### src/rtl/posit_encoder_pipe.sv
// posit_encoder_pipe
// Packs unpacked posit fields (sign, regime k, exponent, fraction, sticky)
// into an N-bit posit word. Rounds to nearest with ties to even. Saturates
// to maxpos/minpos. Two-stage pipeline with valid/ready on both sides.
//
// Ports:
//   clk, rst          clock (rising edge), synchronous active-high reset
//   in_valid/in_ready input handshake
//   in_is_zero        value is exactly zero
//   in_is_inf         value is NaR (takes priority over in_is_zero)
//   in_sign           1 = negative
//   in_k              regime value, two's complement, N bits
//   in_exp            exponent field, EW bits (unused when ES = 0)
//   in_mant           fraction after the hidden 1, MSB weight 2^-1
//   in_sticky         OR of fraction bits below in_mant[0]
//   out_valid/out_ready output handshake
//   out_posit         encoded posit
//   out_inexact       rounding or saturation changed the value
module posit_encoder_pipe #(
   parameter int N  = 8,
   parameter int ES = 0,
   localparam int EW = (ES > 0) ? ES : 1
) (
   input  logic          clk,
   input  logic          rst,
   input  logic          in_valid,
   output logic          in_ready,
   input  logic          in_is_zero,
   input  logic          in_is_inf,
   input  logic          in_sign,
   input  logic [N-1:0]  in_k,
   input  logic [EW-1:0] in_exp,
   input  logic [N-1:0]  in_mant,
   input  logic          in_sticky,
   output logic          out_valid,
   input  logic          out_ready,
   output logic [N-1:0]  out_posit,
   output logic          out_inexact
);

   // Width of the exponent+fraction tail, and of the scratch vector that
   // holds the regime followed by that tail.
   localparam int T = ES + N;
   localparam int L = N + T;

   logic [T-1:0] tail;

   // With ES = 0 the exponent port exists only to keep a legal width.
   if (ES == 0) begin : g_noexp
      logic unused_exp;
      assign unused_exp = ^in_exp;
      assign tail = in_mant;
   end else begin : g_exp
      assign tail = {in_exp, in_mant};
   end

   logic         s1_valid;
   logic [N-2:0] s1_body;
   logic         s1_guard;
   logic         s1_sticky;
   logic         s1_sign;
   logic         s1_zero;
   logic         s1_inf;
   logic         s1_sat_max;
   logic         s1_sat_min;

   logic s2_load;
   logic s1_load;

   assign s2_load  = !out_valid || out_ready;
   assign s1_load  = !s1_valid || s2_load;
   assign in_ready = s1_load && !rst;

   int           k_val;
   int           r_len;
   logic [L-1:0] reg_bits;
   logic [L-1:0] tail_shift;
   logic [L-1:0] full_vec;
   logic [N-2:0] b_body;
   logic         b_guard;
   logic         b_sticky;
   logic         b_sat_max;
   logic         b_sat_min;

   // Stage 1: lay the regime at the top of a wide vector, slide the tail in
   // right behind it, then cut to N-1 body bits plus guard and sticky.
   // A k>=0 regime is r_len-1 ones and a terminating zero; a k<0 regime is
   // r_len-1 zeros and a terminating one. Either way r_len = |k| + 1 or k+2.
   always_comb begin
      k_val      = int'(signed'(in_k));
      b_sat_max  = k_val > N - 2;
      b_sat_min  = k_val < -(N - 2);
      r_len      = (k_val >= 0) ? k_val + 2 : 1 - k_val;
      tail_shift = {tail, {N{1'b0}}} >> r_len;
      if (k_val >= 0)
         reg_bits = ~({L{1'b1}} >> (r_len - 1));
      else
         reg_bits = {1'b1, {(L-1){1'b0}}} >> (r_len - 1);
      full_vec = reg_bits | tail_shift;
      b_body   = full_vec[L-1 -: N-1];
      b_guard  = full_vec[L-N];
      b_sticky = (|full_vec[L-N-1:0]) || in_sticky;
   end

   logic         round_up;
   logic [N-1:0] sum;
   logic [N-2:0] mag;
   logic         mag_inexact;
   logic [N-1:0] word;
   logic [N-1:0] s2_posit;
   logic         s2_inexact;

   // Stage 2: round, then clamp. Any carry out of the body or a result of
   // zero means the true value is outside the representable magnitude range,
   // so it is pinned to maxpos/minpos and flagged inexact.
   always_comb begin
      round_up = s1_guard && (s1_sticky || s1_body[0]);
      sum      = {1'b0, s1_body} + {{(N-1){1'b0}}, round_up};
      if (s1_sat_max) begin
         mag         = {(N-1){1'b1}};
         mag_inexact = 1'b1;
      end else if (s1_sat_min) begin
         mag         = {{(N-2){1'b0}}, 1'b1};
         mag_inexact = 1'b1;
      end else if (sum[N-1]) begin
         mag         = {(N-1){1'b1}};
         mag_inexact = 1'b1;
      end else if (sum[N-2:0] == '0) begin
         mag         = {{(N-2){1'b0}}, 1'b1};
         mag_inexact = 1'b1;
      end else begin
         mag         = sum[N-2:0];
         mag_inexact = s1_guard || s1_sticky;
      end
      word = {1'b0, mag};
      if (s1_inf) begin
         s2_posit   = {1'b1, {(N-1){1'b0}}};
         s2_inexact = 1'b0;
      end else if (s1_zero) begin
         s2_posit   = '0;
         s2_inexact = 1'b0;
      end else begin
         s2_posit   = s1_sign ? (~word + 1'b1) : word;
         s2_inexact = mag_inexact;
      end
   end

   // Pipeline registers. Each stage keeps its payload when it holds no
   // valid item, so only the valid flags need reset to drop in-flight data.
   always_ff @(posedge clk) begin
      if (rst) begin
         s1_valid    <= 1'b0;
         out_valid   <= 1'b0;
         out_posit   <= '0;
         out_inexact <= 1'b0;
      end else begin
         if (s2_load) begin
            out_valid <= s1_valid;
            if (s1_valid) begin
               out_posit   <= s2_posit;
               out_inexact <= s2_inexact;
            end
         end
         if (s1_load) begin
            s1_valid <= in_valid;
            if (in_valid) begin
               s1_body    <= b_body;
               s1_guard   <= b_guard;
               s1_sticky  <= b_sticky;
               s1_sign    <= in_sign;
               s1_zero    <= in_is_zero;
               s1_inf     <= in_is_inf;
               s1_sat_max <= b_sat_max;
               s1_sat_min <= b_sat_min;
            end
         end
      end
   end

endmodule
### config.mk
export PLATFORM = ihp-sg13g2
export DESIGN_NAME = posit_encoder_pipe
export DESIGN_NICKNAME = d
export VERILOG_FILES = /design/src/rtl/posit_encoder_pipe.sv
export SDC_FILE = /design/constraint.sdc
export NUM_CORES = 1
export LEC_CHECK = 0
export BUFFER_PORTS_ARGS = -buffer_cell sg13g2_buf_2
export CAP_MARGIN = 20
export CORE_MARGIN = 20
export CORE_UTILIZATION = 30
export CTS_CLUSTER_DIAMETER = 150
export DETAILED_ROUTE_END_ITERATION = 8
export PLACE_DENSITY = 0.57
export RECOVER_POWER = 25
export REMOVE_ABC_BUFFERS = 1
export SYNTH_ARGS = -nofsm -noshare
export SYNTH_HDL_FRONTEND = slang
export SYNTH_SLANG_ARGS = --single-unit
export TNS_END_PERCENT = 20
### constraint.sdc
create_clock -name clk -period 1.91 [get_ports clk]
set_clock_uncertainty 0.15 [all_clocks]
set_input_delay 0.0955 -clock clk [delete_from_list [all_inputs] [get_ports clk]]
set_output_delay 0.0955 -clock clk [all_outputs]
set_load 0.005 [all_outputs]
==> results by group, run 1 <==
Yosys
  – Count leader, synth: nor2_1
  – Flops & latches, synth: 25
  – Post-synth top area share: between 20% and 30%
  – Cell taking the most area after synthesis: dfrbpq_1
  – Avg Synthesized Cell Area: between 10 and 15 um2
  – Synthesized cell area: about 4900 um2
  – Synth top cells by count: nor2_1, nand2_1, o21ai_1
  – Area contributors post-synth: dfrbpq_1, o21ai_1, a22oi_1
  – Distinct cells, synth: 37
  – Syn. warnings: 1
  – Synth Instances: 375
  – Ys flop type: dfrbpq_1
  – Sequential share of the synthesized area: 24.8%

Power
  – Pwr/cell area: approximately 260 nW/um2
  – Total power draw: approximately 1.4 mW
  – Worst VDD drop: between 5 and 6 mV
  – P_leak: ~670 nW

Setup path
  – Critical Path Fanout Max: 7
  – CP cell instances: buf_2, buf_1, and2_1, and2_1, a22oi_1, xnor2_1, nor3_2, nand3_1, a22oi_1
  – CP arrival: 1420 ps
  – CP max stage cell: nor3_2
  – CP endpoint kind: register
  – Cell family with most CP delay: simple AND/OR/NAND/NOR gates
  – Kind of critical path: primary input to register
  – Worst reg2reg setup slack: about 490 ps
  – Reg-to-reg endpoint: out_posit[6]$_SDFFE_PP0P_
  – Critical path data required time: 1830 ps
  – FF-to-FF Start: s1_guard$_DFFE_PP_
  – Crit path largest cell delay: 230 ps
  – WP buf/inv: 2
  – Critical path startpoint category: primary input
  – Worst r2r path cells: 7

STA
  – Fmax: approximately 660 MHz
  – Unrepaired setup endpoints after global routing: false
  – Slew headroom: between 80% and 90%
  – Final hold violation count: 0
  – Final Setup Violations: 0
  – Min Tclk post-route: roughly 1500 ps
  – TNS Setup: 0 ps
  – Max-fanout violation count: 0
  – Slew Limit Fails: 0
  – Least-Margin Pin Slew: between 300 and 400 ps
  – Tcrit/Tclk final: roughly 79%

Cells and area
  – Largest registers: out_posit (8), s1_body (7)
  – Final layout net count: 471
  – Design area: 5370 um2
  – Share of cells above drive strength 1: 8.95%
  – Area Overhead vs Synth: 8.82%
  – Largest Register: out_posit
  – Max reg flops: 8
  – Finished Layout Cells: roughly 450
  – Antenna diode count: 0
  – Fill cells: about 1,100

Clocking
  – Sink Count: 25
  – Skew-Pair Late Insertion Delay: between 150 and 200 ps
  – CTS tree: done
  – Postcts setup bufs: 0
  – CTS buffer count: 5
  – Clock Tree Buf Depth: 2
  – CTS root buf: buf_4
  – Clock slew at reported path FFs: roughly 50 ps
  – H-tree depth: 2

Hold path
  – Hold depth: 3
  – Hold Crit Start: out_ready
  – Min-Delay Endpoint: out_valid$_SDFFE_PP0P_
  – Worst Hold Class: primary input to register

Floorplanning
  – Core ar.: approximately 16,000 um2
  – Die ar.: roughly 28,000 um2
  – Tap Count: 0
  – Die W: 168 um
  – I/O pins: 36
  – Row count: 33
  – Die H: roughly 170 um
  – Initial Utilization: 31.0%

Global routing
  – First-pass GRT wire length: about 16,000 um
  – Vias in the first global route: about 2,800
  – Largest net degree at the start of global routing: 9
  – Number of antenna violations at the first check in global routing: 0
  – GRT overflow: 0
  – All-Layer GR Usage: under 10%

Route
  – First DRT Iteration DRCs: around 120
  – Antenna-violating nets left: 0
  – Vias per cell: ~6.2
  – DR DRC count: 0
  – Avg WL per Cell: around 22 um
  – Total wire length: 10,100 um
  – Via count: between 2,000 and 3,000
  – Drt first pass iters: 4

Placement
  – I/O Buffers: 34
  – Placed Area: around 5200 um2
  – Cells after DPL: roughly 430
  – Routability Congestion: a little over 0.5
  – DP HPWL: 8350 um

Flow run
  – MaxCap Viol Count: 0

Status
  – Status: finished, final reports clean
## worst max-delay path by stage
stage	startpoint	endpoint	slack (ps)	cells after the start
4_1_cts	in_k[7]	s1_body[2]$_DFFE_PP_	430	9
5_1_grt	in_k[7]	s1_body[4]$_DFFE_PP_	280	9
6_report	in_k[7]	s1_body[2]$_DFFE_PP_	410	9
2_1_floorplan	s1_guard$_DFFE_PP_	out_posit[6]$_SDFFE_PP0P_	460	7
3_3_place_gp	in_k[1]	s1_body[3]$_DFFE_PP_	250	9
3_5_place_dp	in_k[7]	s1_body[2]$_DFFE_PP_	230	9
## area by class of cell
cell class | count | area, um2 | share of cell area (%)
sequential | 25 | 1220 | 22.8
inverter | 19 | 103 | 1.93
clock inverter | 3 | 16.3 | 0.304
clock buffer | 5 | 72.6 | 1.35
timing repair buffer | 74 | 631 | 11.8
tie | 25 | 181 | 3.38
multi-input combinational | 296 | 3140 | 58.5
## per-stage QoR
step	utilization (%)	hold WS (ps)	setup WS, ps
global placement	32.8	116	250
floorplan	-	-1.78	459
detailed placement	32.8	112	225
CTS	33.8	31.5	428
finish	33.7	31.9	406
global route	33.7	39.7	281
## power by group
| part | switching [mW] | internal, mW | total [mW] |
|---|---|---|---|
| sequential | 0.0365 | 0.765 | 0.802 |
| clock | 0.114 | 0.101 | 0.216 |
| combinational | 0.222 | 0.174 | 0.396 |
## cell families (layout without fill, tap and decap cells)
logic type      Yosys count  in the layout  synth area share, %
simple gates            173            173                 32.0
flops                    25             25                 24.8
other cells               1             25                0.147
buf+inv                  53            101                 11.4
xor+xnor                 16             16                 4.71
compound gates           91             91                 18.6
mux                      16             16                 8.34
## metal layers
layer | GRT usage (%) | vias to the layer above | wire, um
Metal2 | 11.5 | 1238 | 5090
Metal1 | - | 1473 | -
Metal3 | 7.97 | 54 | 4620
Metal4 | 0 | 0 | 344
Metal5 | 0 | - | 0
## cells in the final DEF (no fill, tap or decap)
cell type      synthesis  routed
nand3b_1               5       5
buf_2                  1      27
nor2_2                 2       2
nand3_1               19      19
a21oi_2                1       1
nor2_1                36      36
and2_1                 5       5
a21o_1                 4       4
dfrbpq_1              25      25
and4_1                 5       5
a21oi_1               26      26
nand2_1               31      31
buf_4                  5       5
o21ai_1               30      30
or2_2                  1       1
or3_1                  5       5
a22oi_1               25      25
nor4_1                 3       3
dlygate4sd3_1          0       5
nor3_2                 3       3
or2_1                  3       3
nor3_1                14      14
nand4_1                9       9
nor2b_1               10      10
nand2b_1              18      18
a221oi_1               5       5
xnor2_1               13      13
xor2_1                 3       3
and3_1                 1       1
buf_1                 20      42
mux2_2                 1       1
mux2_1                 9       9
mux4_1                 6       6
or4_1                  3       3
tiehi                  1      25
inv_1                 19      22
## worst register-to-register path, stage delays in order, from the launching register on
cell	delay, ps
dfrbpq_1	230
nand4_1	140
nor3_1	130
mux2_1	190
a21oi_1	120
and4_1	180
o21ai_1	70
o21ai_1	80
## what timing repair did
| action | 4_1_cts | 5_1_grt |
|---|---|---|
| resized for setup | 0 | 0 |
| hold buffers | 5 | 0 |
| endpoints found under the hold margin | 5 | 0 |
Power figures use the tool's default switching activity.
==> inputs of run 2 (changes only) <==
==> constraint.sdc (replaced) <==
create_clock -name clk -period 1.45 [get_ports clk]
set_clock_uncertainty 0.15 [all_clocks]
set_input_delay 0.0725 -clock clk [delete_from_list [all_inputs] [get_ports clk]]
set_output_delay 0.0725 -clock clk [all_outputs]
set_load 0.005 [all_outputs]
==> results by group, run 2 (same netlist as run 1, synthesis figures left out) <==
Status
  – Status: finished, final reports clean

Floorplanning
  – Row count: 33 (unchanged)
  – Die W: 168 um (unchanged)
  – Die ar.: 28,300 um2 (unchanged)
  – Core ar.: 15,900 um2 (unchanged)
  – Die H: 168 um (unchanged)
  – I/O pins: 36 (unchanged)
  – Initial Utilization: 31.0% (unchanged)
  – Tap Count: 0 (unchanged)

Setup path
  – WP buf/inv: 3 (+1)
  – CP Depth: 8 (-1)
  – Critical path startpoint category: register
  – Critical path origin: s1_body[0]$_DFFE_PP_
  – Reg-to-reg endpoint: out_posit[6]$_SDFFE_PP0P_
  – CP cell instances: buf_1, buf_1, nand2_1, a221oi_1, buf_2, and4_1, o21ai_1, o21ai_1
  – CP endpoint kind: register
  – Critical path data required time: 1370 ps (-460 ps)
  – Crit path largest cell delay: 200 ps (-30 ps)
  – Worst r2r path cells: 8 (+1)
  – Worst reg2reg setup slack: 70 ps (-420 ps)
  – Kind of critical path: register to register
  – CP arrival: 1300 ps (-120 ps)
  – Cell family with most CP delay: buffers and inverters
  – Crit path to: out_posit[6]$_SDFFE_PP0P_
  – Critical Path Fanout Max: 5 (-2)
  – CP max stage cell: dfrbpq_2
  – FF-to-FF Start: s1_body[0]$_DFFE_PP_

Cells and area
  – Antenna diode count: 0 (unchanged)
  – Commonest cells after routing, fill and taps aside: buf_1, nor2_1, buf_2
  – Fill cells: 1,094 (-0.18%)
  – Largest Register: out_posit
  – Share of cells above drive strength 1: 12.2% (+3.3 points)
  – Design area: 5720 um2 (+6.6%)
  – Area Overhead vs Synth: 15.9%
  – Max reg flops: 8 (unchanged)
  – Finished Layout Cells: 482 (+7.8%)
  – Final layout net count: 506 (+7.4%)
  – Largest registers: out_posit (8), s1_body (7)
  – Most common cell after layout, fill and taps aside: buf_1

Route
  – Metal4 wire length: 345 um (+0.29%)
  – First DRT Iteration DRCs: 140 (+15%)
  – WL Metal2: 5430 um (+6.6%)
  – Via count: 2,890 (+4.5%)
  – Drt first pass iters: 4 (unchanged)
  – Avg WL per Cell: 21.9 um (-2.7%)
  – Antenna-violating nets left: 0 (unchanged)
  – DR DRC count: 0 (unchanged)
  – Max Used Layer: Metal4
  – Total wire length: 10,500 um (+4.9%)
  – Vias per cell: 6.00 (-3.1%)
  – Metal3 wire len: 4770 um (+3.3%)

Power
  – Sw Pwr: 510 uW (+37%)
  – P_leak: 652 nW (-2.9%)
  – Worst VDD drop: 5.03 mV (-3.9%)
  – Internal Power: 1.41 mW (+36%)
  – Pwr/cell area: 336 nW/um2 (+28%)
  – Clock power share: 14.9% (-0.4 points)
  – Combinational share of power: 30.6% (+2.6 points)
  – Sw frac: 26.6% (+0.21 points)
  – Sequential power share: 54.5% (-2.2 points)

Global routing
  – All-Layer GR Usage: 5.03% (+0.26 points)
  – GRT overflow: 0 (unchanged)
  – Largest net degree at the start of global routing: 9 (unchanged)
  – First-pass GRT wire length: 17,000 um (+3.8%)
  – Number of antenna violations at the first check in global routing: 0 (unchanged)
  – Vias in the first global route: 2,869 (+2.2%)

Placement
  – DP HPWL: 8590 um (+2.8%)
  – Cells after DPL: 466 (+7.4%)
  – Placed Area: 5520 um2 (+5.8%)
  – Routability Congestion: 0.509 (+0.14%)
  – I/O Buffers: 34 (unchanged)

STA
  – Slew Limit Fails: 0 (unchanged)
  – Final hold violation count: 0 (unchanged)
  – Least-Margin Pin Slew: 301 ps (-96.6 ps)
  – Slew headroom: 88.0% (+3.9 points)
  – Fmax: slightly above 700 MHz
  – Final Setup Violations: 0 (unchanged)
  – Worst hold slack: 35.9 ps (+3.99 ps)
  – Tcrit/Tclk final: a little over nine tenths
  – Min Tclk post-route: ~1400 ps
  – Max-fanout violation count: 0 (unchanged)

Clocking
  – Skew-Pair Late Insertion Delay: 190 ps (about the same)
  – Clock slew at reported path FFs: 50 ps (about the same)
  – CTS buffer count: 5 (unchanged)
  – CTS root buf: buf_4
  – Sink Count: 25 (unchanged)
  – CTS tree: done
  – H-tree depth: 2 (unchanged)
  – Clock Tree Buf Depth: 2 (unchanged)

Hold path
  – Hold depth: 3 (unchanged)
  – Worst Hold Class: primary input to register

Flow run
  – MaxCap Viol Count: 0 (unchanged)
## run 2: cell types whose count changed in the layout (fill, tap and decap cells not counted), sizes merged
| cell | change |
|---|---|
| buf | +35 |
## run 2: worst reg2reg max path, stage delays in order, from the launching register on
cell      delay (ps)
dfrbpq_2         200
buf_1            120
buf_1            100
nand2_1          110
a221oi_1         170
buf_2            120
and4_1           150
o21ai_1           70
o21ai_1           70
## run 2: layout make-up
type / instances / area [um2] / share of cell area [%]
tie: 25 / 181 / 3.17
timing repair buffer: 109 / 958 / 16.7
clock inverter: 3 / 16.3 / 0.285
clock buffer: 5 / 72.6 / 1.27
multi-input combinational: 296 / 3160 / 55.2
sequential: 25 / 1230 / 21.5
inverter: 19 / 103 / 1.81
## run 2: routing by layer
layer	vias to the layer above	GRT usage [%]
Metal5	-	0
Metal4	0	0.177
Metal3	62	8.11
Metal2	1287	12.4
Metal1	1541	-
## run 2: power by group through the flow
stage	Combinational, mW	Sequential (mW)	Clock, mW
finish	0.587	1.05	0.286
global route	0.655	1.05	0.332
CTS	0.577	1.05	0.304
detailed placement	0.567	1.06	0
global placement	0.561	1.06	0
floorplan	0.338	1.06	0
## run 2: how the worst min path moves through the flow
stage | start | endpoint
2_1_floorplan | rst | out_valid$_SDFFE_PP0P_
3_3_place_gp | in_sign | s1_sign$_DFFE_PP_
3_5_place_dp | in_sign | s1_sign$_DFFE_PP_
4_1_cts | rst | out_valid$_SDFFE_PP0P_
5_1_grt | rst | out_valid$_SDFFE_PP0P_
6_report | rst | out_valid$_SDFFE_PP0P_
## run 2: what timing repair did
action / 4_1_cts / 5_1_grt
endpoints found under the setup margin: 0 / 7
hold endpoints to repair: 5 / 0
resized for setup: 0 / 7
setup buffers: 0 / 3
hold buffers: 5 / 0
## run 2: through the flow
stage / setup slack, ps / utilization [%] / total power [mW] / setup TNS, ps
5_1_grt: -17.6 / 35.9 / 2.04 / -28.3
3_3_place_gp: -26.1 / 34.7 / 1.62 / -73.5
6_report: 69.1 / 35.9 / 1.92 / 0
2_1_floorplan: -0.789 / - / 1.40 / -0.789
3_5_place_dp: -59.8 / 34.7 / 1.63 / -173
4_1_cts: 19.1 / 35.7 / 1.93 / 0
==> inputs of run 3 (changes only) <==
--- a/config.mk
+++ b/config.mk
@@ -9,6 +9,7 @@
 export CAP_MARGIN = 20
 export CORE_MARGIN = 20
 export CORE_UTILIZATION = 30
+export CTS_BUF_LIST = sg13g2_buf_2
 export CTS_CLUSTER_DIAMETER = 150
 export DETAILED_ROUTE_END_ITERATION = 8
 export PLACE_DENSITY = 0.57
==> results by group, run 3 (same netlist as run 1, synthesis figures left out) <==
STA
  – Final hold violation count: 0 (unchanged)
  – Least-Margin Pin Slew: 300 ps (-0.268 ps)
  – Slew Limit Fails: 0 (unchanged)
  – Min Tclk post-route: 1390 ps (+6.65 ps)
  – Final Setup Violations: 0 (unchanged)
  – Max-fanout violation count: 0 (unchanged)
  – TNS Setup: 0 ps (unchanged)
  – Unrepaired setup endpoints after global routing: true
  – Slew headroom: 88.0% (about the same)
  – Fmax: 721 MHz (-0.48%)
  – Final setup margin: 62.5 ps (-6.65 ps)
  – Tcrit/Tclk final: 95.7% (+0.46 points)

Setup path
  – Critical Path Fanout Max: 5 (unchanged)
  – CP arrival: 1330 ps (+30 ps)
  – Critical path data required time: 1390 ps (+20 ps)
  – CP endpoint kind: register
  – Worst reg2reg setup slack: 60 ps (about the same)
  – Kind of critical path: register to register
  – FF-to-FF Start: s1_body[0]$_DFFE_PP_
  – Critical path startpoint category: register
  – Worst r2r path cells: 8 (unchanged)
  – Reg-to-reg endpoint: out_posit[6]$_SDFFE_PP0P_

Power
  – Total power draw: 1.85 mW (-3.5%)
  – Pwr/cell area: 326 nW/um2 (-3.0%)
  – Worst VDD drop: 3.66 mV (-27%)
  – P_leak: 654 nW (+0.24%)

Cells and area
  – Design area: 5690 um2 (-0.57%)
  – Final layout net count: 505 (-0.20%)
  – Most common cell after layout, fill and taps aside: buf_1
  – Register area: 1230 um2 (unchanged)
  – Max reg flops: 8 (unchanged)
  – Final Util: 35.7% (-0.20 points)
  – Area Overhead vs Synth: 15.3%
  – Antenna diode count: 0 (unchanged)
  – Share of cells above drive strength 1: 12.5% (+0.23 points)
  – Area of the multi-input gates: 3160 um2 (unchanged)
  – Largest Register: out_posit
  – Fill cells: 1,095 (+0.091%)
  – Largest registers: out_posit (8), s1_body (7)
  – Commonest cells after routing, fill and taps aside: buf_1, buf_2, nor2_1

Route
  – DR DRC count: 0 (unchanged)
  – Vias per cell: 5.98 (-0.24%)
  – Antenna-violating nets left: 0 (unchanged)
  – Via count: 2,877 (-0.45%)
  – Avg WL per Cell: 22.0 um (+0.49%)
  – Total wire length: 10,600 um (+0.28%)
  – First DRT Iteration DRCs: 143 (+2.1%)
  – Drt first pass iters: 4 (unchanged)

Hold path
  – Min-Delay Endpoint: out_valid$_SDFFE_PP0P_
  – Worst Hold Class: primary input to register
  – Hold Crit Start: rst
  – Hold depth: 3 (unchanged)

Clocking
  – Skew-Pair Late Insertion Delay: 210 ps (+20 ps)
  – Sink Count: 25 (unchanged)
  – Clock slew at reported path FFs: 80 ps (+30 ps)
  – CTS buffer count: 5 (unchanged)
  – CTS tree: done
  – H-tree depth: 2 (unchanged)
  – Clock Tree Buf Depth: 2 (unchanged)
  – CTS root buf: buf_2

Placement
  – Pre-CTS setup slack: -59.8 ps (unchanged)
  – Placed Area: 5520 um2 (unchanged)
  – Routability Congestion: 0.509 (unchanged)
  – DP HPWL: 8590 um (unchanged)
  – I/O Buffers: 34 (unchanged)

Global routing
  – GRT overflow: 0 (unchanged)
  – Vias in the first global route: 2,865 (-0.14%)
  – First-pass GRT wire length: 17,000 um (about the same)
  – Number of antenna violations at the first check in global routing: 0 (unchanged)
  – Largest net degree at the start of global routing: 9 (unchanged)
  – All-Layer GR Usage: 5.05% (+0.021 points)

Floorplanning
  – Row count: 33 (unchanged)
  – I/O pins: 36 (unchanged)
  – Die W: 168 um (unchanged)
  – Die ar.: 28,300 um2 (unchanged)
  – Die H: 168 um (unchanged)
  – Core ar.: 15,900 um2 (unchanged)
  – Initial Utilization: 31.0% (unchanged)
  – Tap Count: 0 (unchanged)

Status
  – Status: finished, final reports clean

Flow run
  – MaxCap Viol Count: 0 (unchanged)
[run 3: final cells by class]
| class | instances | area share, % |
|---|---|---|
| multi-input cells | 296 | 55.6 |
| flip-flops and latches | 25 | 21.6 |
| repair buffers | 108 | 16.7 |
| tie cells | 25 | 3.19 |
| inverters | 19 | 1.82 |
| clock buffers | 5 | 0.797 |
| clock inverters | 3 | 0.287 |
[run 3: worst max-delay path by stage]
stage / from / endpoint / slack [ps]
after floorplan: s1_guard$_DFFE_PP_ / out_posit[6]$_SDFFE_PP0P_ / -0.8
after global placement: in_k[7] / s1_body[3]$_DFFE_PP_ / -30
after detailed placement: in_k[7] / s1_body[3]$_DFFE_PP_ / -60
after CTS: s1_body[0]$_DFFE_PP_ / out_posit[6]$_SDFFE_PP0P_ / 8
after global routing: s1_body[0]$_DFFE_PP_ / out_posit[6]$_SDFFE_PP0P_ / -30
final: s1_body[0]$_DFFE_PP_ / out_posit[6]$_SDFFE_PP0P_ / 60
[run 3: where the power goes]
part,internal (mW),switching [mW]
Sequential,1.00,0.0366
Clock,0.0757,0.151
Combinational,0.265,0.321
[run 3: per-stage QoR]
stage	cells	hold slack, ps
detailed placement	466	92.5
global route	481	2.76
finish	481	15.0
global placement	466	91.9
CTS	479	3.05
floorplan	365	-24.8
[run 3: timing repair]
item / CTS / global route
endpoints found under the hold margin: 5 / 0
resized for setup: 0 / 7
setup buffers: 0 / 2
hold buffers: 5 / 0
endpoints found under the setup margin: 0 / 7
[run 3: per-layer routing]
layer   global-route usage [%]  wire [um]  up-vias
Metal3                    7.96       4740       62
Metal5                       0          0        -
Metal4                   0.177        327        0
Metal1                       -          -     1537
Metal2                    12.7       5510     1278
[run 3: critical path: stages (launching register included)]
cell and delay (ps):
dfrbpq_2 210, buf_1 110, buf_1 100, nand2_1 110
a221oi_1 170, buf_2 120, and4_1 150, o21ai_1 70
o21ai_1 70
